[config.mk]
export PLATFORM = asap7
export DESIGN_NAME = sprite_eval
export DESIGN_NICKNAME = d
export VERILOG_FILES = /design/src/rtl/sprite_eval.sv
export SDC_FILE = /design/constraint.sdc
export NUM_CORES = 1
export LEC_CHECK = 0
export BUFFER_PORTS_ARGS = -buffer_cell BUFx2_ASAP7_75t_R
export CORE_MARGIN = 1.5
export CORE_UTILIZATION = 57
export CORNER = TC
export DETAILED_ROUTE_END_ITERATION = 7
export GPL_TIMING_DRIVEN = 0
export PLACE_DENSITY = 0.85
export RECOVER_POWER = 100
export SLEW_MARGIN = 20
export SYNTH_ARGS = -nofsm -noshare
export SYNTH_HDL_FRONTEND = slang
export SYNTH_SLANG_ARGS = --single-unit
[constraint.sdc]
# times in ps, capacitances in fF
create_clock -name clk -period 406 [get_ports clk]
set_input_delay 20.3 -clock clk [delete_from_list [all_inputs] [get_ports clk]]
set_output_delay 20.3 -clock clk [all_outputs]
set_load 3 [all_outputs]
[src/rtl/sprite_eval.sv]
// sprite_eval: per-scanline sprite evaluation, primary OAM scan into secondary OAM.
// Define SPRITE_OVF_BUG_EN to reproduce the hardware's diagonal OAM walk during overflow search.
module sprite_eval #(
    parameter int         NUM_SPRITES = 8,
    parameter logic [7:0] CLEAR_VAL   = 8'hFF
) (
    input  logic       clk,
    input  logic       rst_n,
    input  logic [8:0] cycle,
    input  logic [8:0] scanline,
    input  logic       render_en,
    input  logic       sp_size16,
    output logic [7:0] oam_addr,
    input  logic [7:0] oam_data,
    output logic [4:0] oam2_addr,
    output logic [7:0] oam2_wdata,
    output logic       oam2_we,
    output logic [3:0] sp_count,
    output logic       sp0_next,
    output logic       sp_overflow
);
    localparam logic [3:0] NS = 4'(NUM_SPRITES);

    typedef enum logic [2:0] {IDLE, CLEAR, SCAN_Y, COPY, OVF, DONE} state_t;

    state_t     state_q, state_d;
    logic [5:0] n_q, n_d;
    logic [1:0] m_q, m_d;
    logic [3:0] cnt_q, cnt_d;
    logic       sp0_q, sp0_d;
    logic [7:0] lat_q;
    logic [3:0] sp_count_q;
    logic       sp0_next_q, sp_ovf_q;
    logic       active, even, last, in_range, ovf_hit, eol;
    logic [8:0] diff;

    assign active   = render_en && scanline < 9'd240;
    assign even     = !cycle[0];
    assign last     = n_q == 6'd63;
    // Y values >= 240 wrap the subtraction to a large value and so never match
    assign diff     = scanline - {1'b0, lat_q};
    assign in_range = sp_size16 ? diff < 9'd16 : diff < 9'd8;
    assign ovf_hit  = active && state_q == OVF && even && in_range;
    assign eol      = active && cycle == 9'd256 && state_q inside {SCAN_Y, COPY, OVF, DONE};

    always_comb begin
        state_d    = state_q;
        n_d        = n_q;
        m_d        = m_q;
        cnt_d      = cnt_q;
        sp0_d      = sp0_q;
        oam_addr   = 8'd0;
        oam2_addr  = 5'd0;
        oam2_wdata = 8'd0;
        oam2_we    = 1'b0;
        if (!active) begin
            state_d = IDLE;
        end else begin
            case (state_q)
                IDLE: if (cycle == 9'd0) state_d = CLEAR;
                CLEAR: begin
                    if (even) begin
                        oam2_we    = 1'b1;
                        oam2_addr  = 5'((cycle >> 1) - 9'd1);
                        oam2_wdata = CLEAR_VAL;
                    end
                    if (cycle == 9'd64) begin
                        state_d = SCAN_Y;
                        n_d     = 6'd0;
                        m_d     = 2'd0;
                        cnt_d   = 4'd0;
                        sp0_d   = 1'b0;
                    end
                end
                SCAN_Y: begin
                    oam_addr = {n_q, 2'b00};
                    if (even) begin
                        oam2_we    = cnt_q < NS;
                        oam2_addr  = 5'({cnt_q, 2'b00});
                        oam2_wdata = lat_q;
                        if (in_range) begin
                            state_d = COPY;
                            m_d     = 2'd1;
                        end else begin
                            n_d     = n_q + 6'd1;
                            state_d = last ? DONE : SCAN_Y;
                        end
                    end
                end
                COPY: begin
                    oam_addr = {n_q, m_q};
                    if (even) begin
                        oam2_we    = 1'b1;
                        oam2_addr  = 5'({cnt_q, m_q});
                        oam2_wdata = m_q == 2'd2 ? lat_q & 8'hE3 : lat_q;
                        if (m_q == 2'd3) begin
                            m_d     = 2'd0;
                            cnt_d   = cnt_q + 4'd1;
                            n_d     = n_q + 6'd1;
                            sp0_d   = sp0_q | (n_q == 6'd0);
                            state_d = last ? DONE : (cnt_q + 4'd1 == NS) ? OVF : SCAN_Y;
                        end else begin
                            m_d = m_q + 2'd1;
                        end
                    end
                end
                OVF: begin
                    oam_addr = {n_q, m_q};
                    if (even) begin
`ifdef SPRITE_OVF_BUG_EN
                        if (in_range) begin
                            {n_d, m_d} = {n_q, m_q} + 8'd3;
                            state_d    = DONE;
                        end else begin
                            n_d     = n_q + 6'd1;
                            m_d     = m_q + 2'd1;
                            state_d = last ? DONE : OVF;
                        end
`else
                        if (in_range) begin
                            state_d = DONE;
                        end else begin
                            n_d     = n_q + 6'd1;
                            state_d = last ? DONE : OVF;
                        end
`endif
                    end
                end
                DONE: oam_addr = {n_q, 2'b00};
                default: state_d = IDLE;
            endcase
            if (cycle == 9'd256) state_d = IDLE;
        end
    end

    always_ff @(posedge clk or negedge rst_n) begin
        if (!rst_n) begin
            state_q    <= IDLE;
            n_q        <= 6'd0;
            m_q        <= 2'd0;
            cnt_q      <= 4'd0;
            sp0_q      <= 1'b0;
            lat_q      <= 8'd0;
            sp_count_q <= 4'd0;
            sp0_next_q <= 1'b0;
            sp_ovf_q   <= 1'b0;
        end else begin
            state_q <= state_d;
            n_q     <= n_d;
            m_q     <= m_d;
            cnt_q   <= cnt_d;
            sp0_q   <= sp0_d;
            if (active && cycle[0]) lat_q <= oam_data;
            if (eol) begin
                sp_count_q <= cnt_d;
                sp0_next_q <= sp0_d;
            end
            if (scanline == 9'd261 && cycle == 9'd1) sp_ovf_q <= 1'b0;
            else if (ovf_hit) sp_ovf_q <= 1'b1;
        end
    end

    assign sp_count    = sp_count_q;
    assign sp0_next    = sp0_next_q;
    assign sp_overflow = sp_ovf_q;
endmodule

==> metrics.yaml, run 1 <==
drt:
  drc: 0
  via_per_inst: 7.27
  drt-pass1-iter-count: 4
  drt_iter0_drc: 129
  routed_wl_um: 889
  wl_per_cell_um: 1.84
  num_vias: 3504
  antenna_left: 0
global_routing:
  grt_pass1_vias: 3086
  groute.usage.overall_pct: 8.00
  grt_max_degree: 31
  grt_first_pass_wirelength_um: 1430
  grt-ovfl-total: 0
logic_synthesis:
  synthTopCellsByArea: "DFFASRHQNx1, OAI21x1, OA21x2, AO21x1, NAND2x1"
  ys_types: 41
  ys_seq_area_share_pct: 27.8
  netlist_area_um2: 40.9
  ys.flop_type: "DFFASRHQNx1"
  synthCells: 322
  synth_top_area_share_pct: 27.8
  async_flop_share_pct: 100
  syn_area_per_cell_um2: 0.127
  ys_warn_count: 1
  synth_area_leader_cell: "DFFASRHQNx1"
  synth_seq_cells: 30
timing:
  slew_headroom_pct: 59.3
  worstMarginPinSlew_ps: 130
  fin_crit_sh_pct: 96.6
  tns_ps: 0
  grt_setup_unrepaired: "false"
  max_freq_ghz: 2.55
  setup_viol: 0
  setup_ws_ps: 14.0
  slew_viol_final: 0
  worst_clock_skew_ps: 5.72
  hold_ws_ps: 0.329
  hold_violations: 0
  fin_crit_ps: 392
clock_network:
  htreeDepth: 2
  postCtsSetupBuffers: 0
  clock_latency_ps: 52
  clk_path_buf_depth: 2
  numCtsBuffers: 5
  path_clk_slew_ps: 30
  clockRootBuffer: "BUFx2"
  tritoncts: "built"
  clkSinkCount: 30
final_layout:
  layout_commonest_cell: "BUFx2"
  nFillCells: 355
  drive_gt1_share_pct: 40.5
  final_cell_mix: "BUFx2, DFFASRHQNx1, TIEHIx1"
  fin_nets: 451
  area_delta_synth_final_pct: 20.0
  final_util_pct: 71.9
  diodes: 0
setup_path:
  crit_top_cell: "AND4x1"
  crit_path_cell_trace: "XOR2x2 > AND4x1 > OA211x2 > AO31x2 > AND5x1 > BUFx2 > AND4x1 > OA21x2"
  cp_slowest_cell: "DFFASRHQNx1"
  critical_path.max_stage_delay_ps: 85
  crit_buf_inv: 1
  startpoint_type: "register"
  reg2reg_slack_ps: 14
  cp_top_family: "simple AND/OR/NAND/NOR gates"
  arrival_ps: 429
  end_kind: "register"
  path_class: "register to register"
  crit_fanout: 10
  required_ps: 443
floorplanning:
  die_area_um2: 132
  start_util_pct: 59.9
  die_h_um: 11.5
  core_area_um2: 68.2
  die_w_um: 11.5
  row_count: 30
  io_pins: 58
power_and_ir_drop:
  vdd_drop_max_mv: 2.07
  p_leak_nw: 39.5
  cellPowerDensity_nw_per_um2: 7290
placement:
  io_buffer_count: 54
  globalplace.congestion: 0.579
  dp_slack_ps: 41.1
  dp_hpwl_um: 706
worst_hold_path:
  hp-class: "input pin to asynchronous set/reset pin"
flow_run:
  max_cap_viol_count: 0
run_status:
  status: "complete, no violations"
## worst paths after layout
kind | to | cells after the start | startpoint
setup / recovery | sp_overflow | 8 | lat_q[2]
hold / removal | cnt_q[1] | 2 | rst_n
setup reg to reg | sp_overflow | 8 | lat_q[2]
hold reg to reg | sp0_q | 1 | sp0_q
max in group asynchronous | n_q[0] | 2 | rst_n
min in group clk | lat_q[4] | 3 | oam_data[4]
## synthesized netlist by cell type, types with 2 or more instances
| cell | n |
|---|---|
| MAJx2 | 2 |
| XOR2x2 | 6 |
| AO32x1 | 6 |
| OAI22x1 | 4 |
| BUFx2 | 16 |
| AO21x1 | 22 |
| OAI21x1 | 21 |
| AOI211x1 | 2 |
| OR4x1 | 15 |
| AOI22x1 | 3 |
| DFFASRHQNx1 | 30 |
| AO221x1 | 9 |
| AOI21x1 | 5 |
| NOR3x1 | 3 |
| OA22x2 | 2 |
| OR3x1 | 14 |
| AND4x1 | 4 |
| OA211x2 | 8 |
| XNOR2x2 | 6 |
| OR3x2 | 2 |
| BUFx6f | 5 |
| OA21x2 | 20 |
| NAND2x1 | 20 |
| AND3x1 | 12 |
| OR2x2 | 14 |
| INVx1 | 28 |
| OR5x1 | 2 |
| AND2x2 | 12 |
| NOR2x1 | 17 |
## worst reg2reg max path, stage by stage (launching register included)
cell and delay (ps):
DFFASRHQNx1 85, XOR2x2 43, AND4x1 41, OA211x2 36, AO31x2 25, AND5x1 50, BUFx2 40, AND4x1 37
OA21x2 22
## sequential cells by signal (all words and copies together), names as in the netlist
register     flops
cnt_q            4
lat_q            8
m_q              2
n_q              6
sp0_next         1
sp0_q            1
sp_count         4
sp_overflow      1
state_q          3
## cell families (layout without fill, tap and decap cells)
kind of cell    after synthesis  in the layout  synth area share [%]
other cells                   1             30                 0.107
xor+xnor                     13             13                  5.14
fa+ha+maj                     2              2                 0.642
simple gates                117            117                  27.1
compound gates              109            109                  31.3
buf+inv                      50            121                  7.85
flops                        30             30                  27.8
## metal layers
| metal | vias up | wire length (µm) | GRT usage, % |
|---|---|---|---|
| M1 | 1329 | - | - |
| M4 | 34 | 135 | 3.86 |
| M3 | 275 | 426 | 15.3 |
| M2 | 1866 | 300 | 18.0 |
| M5 | 0 | 26 | 1.91 |
| M7 | - | 0 | 0 |
| M6 | 0 | 0 | 0 |
## what timing repair did
item	CTS	global route
gates resized for setup	0	1
hold endpoints to repair	38	0
endpoints found under the setup margin	0	2
hold buffers	9	0
## where the power goes
part	total [mW]	leakage, nW	switching (mW)	internal [mW]
Sequential	0.119	5.17	0.0211	0.0982
Combinational	0.174	33.4	0.0926	0.0814
Clock	0.0642	0.955	0.0309	0.0333
## layout make-up
class	count	area (µm²)	share of cell area, %
multi-input cells	241	26.1	53.1
flip-flops and latches	30	11.4	23.2
repair buffers	63	4.59	9.36
plain buffers	22	1.91	3.89
well taps	60	1.75	3.57
tie cells	30	1.31	2.67
inverters	28	1.24	2.53
clock buffers	8	0.816	1.66
## stage by stage
stage / area (µm²) / instances / total power, mW
floorplan: 42.2 / 351 / 0.268
global placement: 47.8 / 465 / 0.293
detailed placement: 47.8 / 465 / 0.295
CTS: 49.3 / 482 / 0.359
global route: 49.1 / 482 / 0.370
finish: 49.1 / 482 / 0.358
(Power assumes the default switching activity.)
==> run 2, diff against run 1 <==
--- a/config.mk
+++ b/config.mk
@@ -6,6 +6,7 @@
 export NUM_CORES = 1
 export LEC_CHECK = 0
 export BUFFER_PORTS_ARGS = -buffer_cell BUFx2_ASAP7_75t_R
+export CORE_ASPECT_RATIO = 1.1
 export CORE_MARGIN = 1.5
 export CORE_UTILIZATION = 57
 export CORNER = TC
==> constraint.sdc (replaced) <==
# times in ps, capacitances in fF
create_clock -name clk -period 440 [get_ports clk]
set_input_delay 22 -clock clk [delete_from_list [all_inputs] [get_ports clk]]
set_output_delay 22 -clock clk [all_outputs]
set_load 3 [all_outputs]
==> run 2 against run 1 <==
Sequential cell count did not move; power shrank 11%; non-clock buffer count up 6; count of clock-buffer cells in the layout is 3 lower; clock skew is 0.34 ps lower; utilization is 0.85 points lower; global-route usage up 0.83 points; largest power group unchanged.
==> metrics.yaml, run 2 (same netlist as run 1, synthesis figures left out) <==
run_status:
  status: "complete, no violations"
floorplanning:
  io_pins: 58
  die_h_um: 11.9
  core_area_um2: 69.5
  start_util_pct: 58.8
  row_count: 32
  die_w_um: 11.1
  die_area_um2: 132
power_and_ir_drop:
  power_switching_mw: 0.139
  cellPowerDensity_nw_per_um2: 6470
  swShare_pct: 43.4
  power_frac_seq_pct: 34.6
  p_clk_share_pct: 14.9
  vdd_drop_max_mv: 1.65
  intPower_mw: 0.181
  p_leak_nw: 39.6
  comb_power_share_pct: 50.6
timing:
  slew_viol_final: 0
  fin_crit_sh_pct: 91.2
  worst_clock_skew_ps: 5.38
  fin_crit_ps: 401
  slew_headroom_pct: 59.2
  grt_setup_unrepaired: "false"
  worstMarginPinSlew_ps: 130
  setup_viol: 0
  max_freq_ghz: 2.49
  hold_violations: 0
  tns_ps: 0
final_layout:
  final_util_pct: 71.1
  diodes: 0
  final_cell_mix: "BUFx2, DFFASRHQNx1, TIEHIx1"
  final_area_um2: 49.4
  largestRegisters: "lat_q (8), n_q (6)"
  top_register: "lat_q"
  fin_nets: 457
  drive_gt1_share_pct: 41.1
  largest_reg_flops: 8
  area_delta_synth_final_pct: 20.9
  layout_commonest_cell: "BUFx2"
worst_hold_path:
  hp-class: "input pin to register"
drt:
  routed_wl_um: 937
  drc: 0
  antenna_left: 0
  via_per_inst: 7.10
  drt_iter0_drc: 86
  drt-pass1-iter-count: 4
  wl_per_cell_um: 1.90
  num_vias: 3494
setup_path:
  arrival_ps: 379
  required_ps: 418
  end_kind: "output port"
  startpoint_type: "register"
  crit_fanout: 10
  path_class: "register to output port"
placement:
  place_area_um2: 48.0
  globalplace.congestion: 0.570
  dp_hpwl_um: 735
  io_buffer_count: 54
clock_network:
  numCtsBuffers: 5
  path_clk_slew_ps: 35
  htreeDepth: 2
  clk_path_buf_depth: 2
  postCtsSetupBuffers: 0
  clkSinkCount: 30
  clockRootBuffer: "BUFx2"
  clock_latency_ps: 54
  tritoncts: "built"
global_routing:
  grt-ovfl-total: 0
  grt_max_degree: 31
  grt_first_pass_wirelength_um: 1520
  grt_pass1_vias: 3268
  groute.usage.overall_pct: 8.83
flow_run:
  max_cap_viol_count: 0
-- run 2: cell count changes in the layout (fill, tap and decap cells not counted) --
cell / previous run / this run
BUFx10: 1 / 0
BUFx2: 86 / 91
BUFx8: 1 / 0
INVx1: 27 / 28
INVx2: 1 / 0
INVx3: 0 / 1
INVx4: 0 / 2
-- run 2: path summary, 6_finish.rpt --
| path | from | to | slack, ps | cells after the start |
|---|---|---|---|---|
| setup / recovery | state_q[1] | oam2_addr[3] | 39 | 8 |
| setup reg to reg | lat_q[2] | m_q[0] | 44 | 8 |
| max in group asynchronous | rst_n | sp0_next | 351 | 4 |
| min in group asynchronous | rst_n | sp_count[3] | 15 | 3 |
| hold reg to reg | sp0_q | sp0_q | 56 | 1 |
| hold / removal | oam_data[3] | lat_q[3] | 2 | 3 |
-- run 2: repair_timing --
action,in CTS,in global routing
endpoints found under the hold margin,38,4
resized for setup,0,0
hold buffers,11,4
-- run 2: cell type report --
type,instances,area (µm²)
multi-input combinational,241,26.1
fill,388,20.1
sequential,30,11.4
timing repair buffer,69,5.03
buffer,22,1.91
tap,64,1.87
tie,30,1.31
inverter,28,1.22
clock buffer,5,0.365
clock inverter,3,0.248
-- run 2: layer usage --
layer | wire length (µm) | track usage (%) | up-vias
M3 | 465 | 18.3 | 259
M5 | 49 | 3.26 | 2
M7 | 0 | 0 | -
M2 | 309 | 17.9 | 1842
M6 | 0 | 0 | 0
M4 | 114 | 3.56 | 51
M1 | - | - | 1340
-- run 2: power groups by stage --
stage                     Clock (mW)  Combinational [mW]  Sequential, mW
after global placement             0               0.158           0.112
final                         0.0475               0.162           0.111
after floorplan                    0               0.138           0.110
after CTS                     0.0479               0.162           0.110
after detailed placement           0               0.160           0.113
after global routing          0.0509               0.169           0.112
-- run 2: worst max-delay path: stages, from the launching register on --
cell and delay (ps):
DFFASRHQNx1 60, BUFx2 34, INVx1 38, OR3x1 45, OR3x1 35, BUFx2 41, AO21x1 34, OAI21x1 9
BUFx2 27
-- run 2: metrics by stage --
stage	setup slack (ps)	std cells	hold slack (ps)	power [mW]
final	38.7	492	1.69	0.320
after detailed placement	74.9	469	48.5	0.273
after global routing	22.7	492	-0.966	0.331
after CTS	38.3	488	0.410	0.320
after floorplan	89.7	351	0.837	0.248
after global placement	76.6	469	48.7	0.270
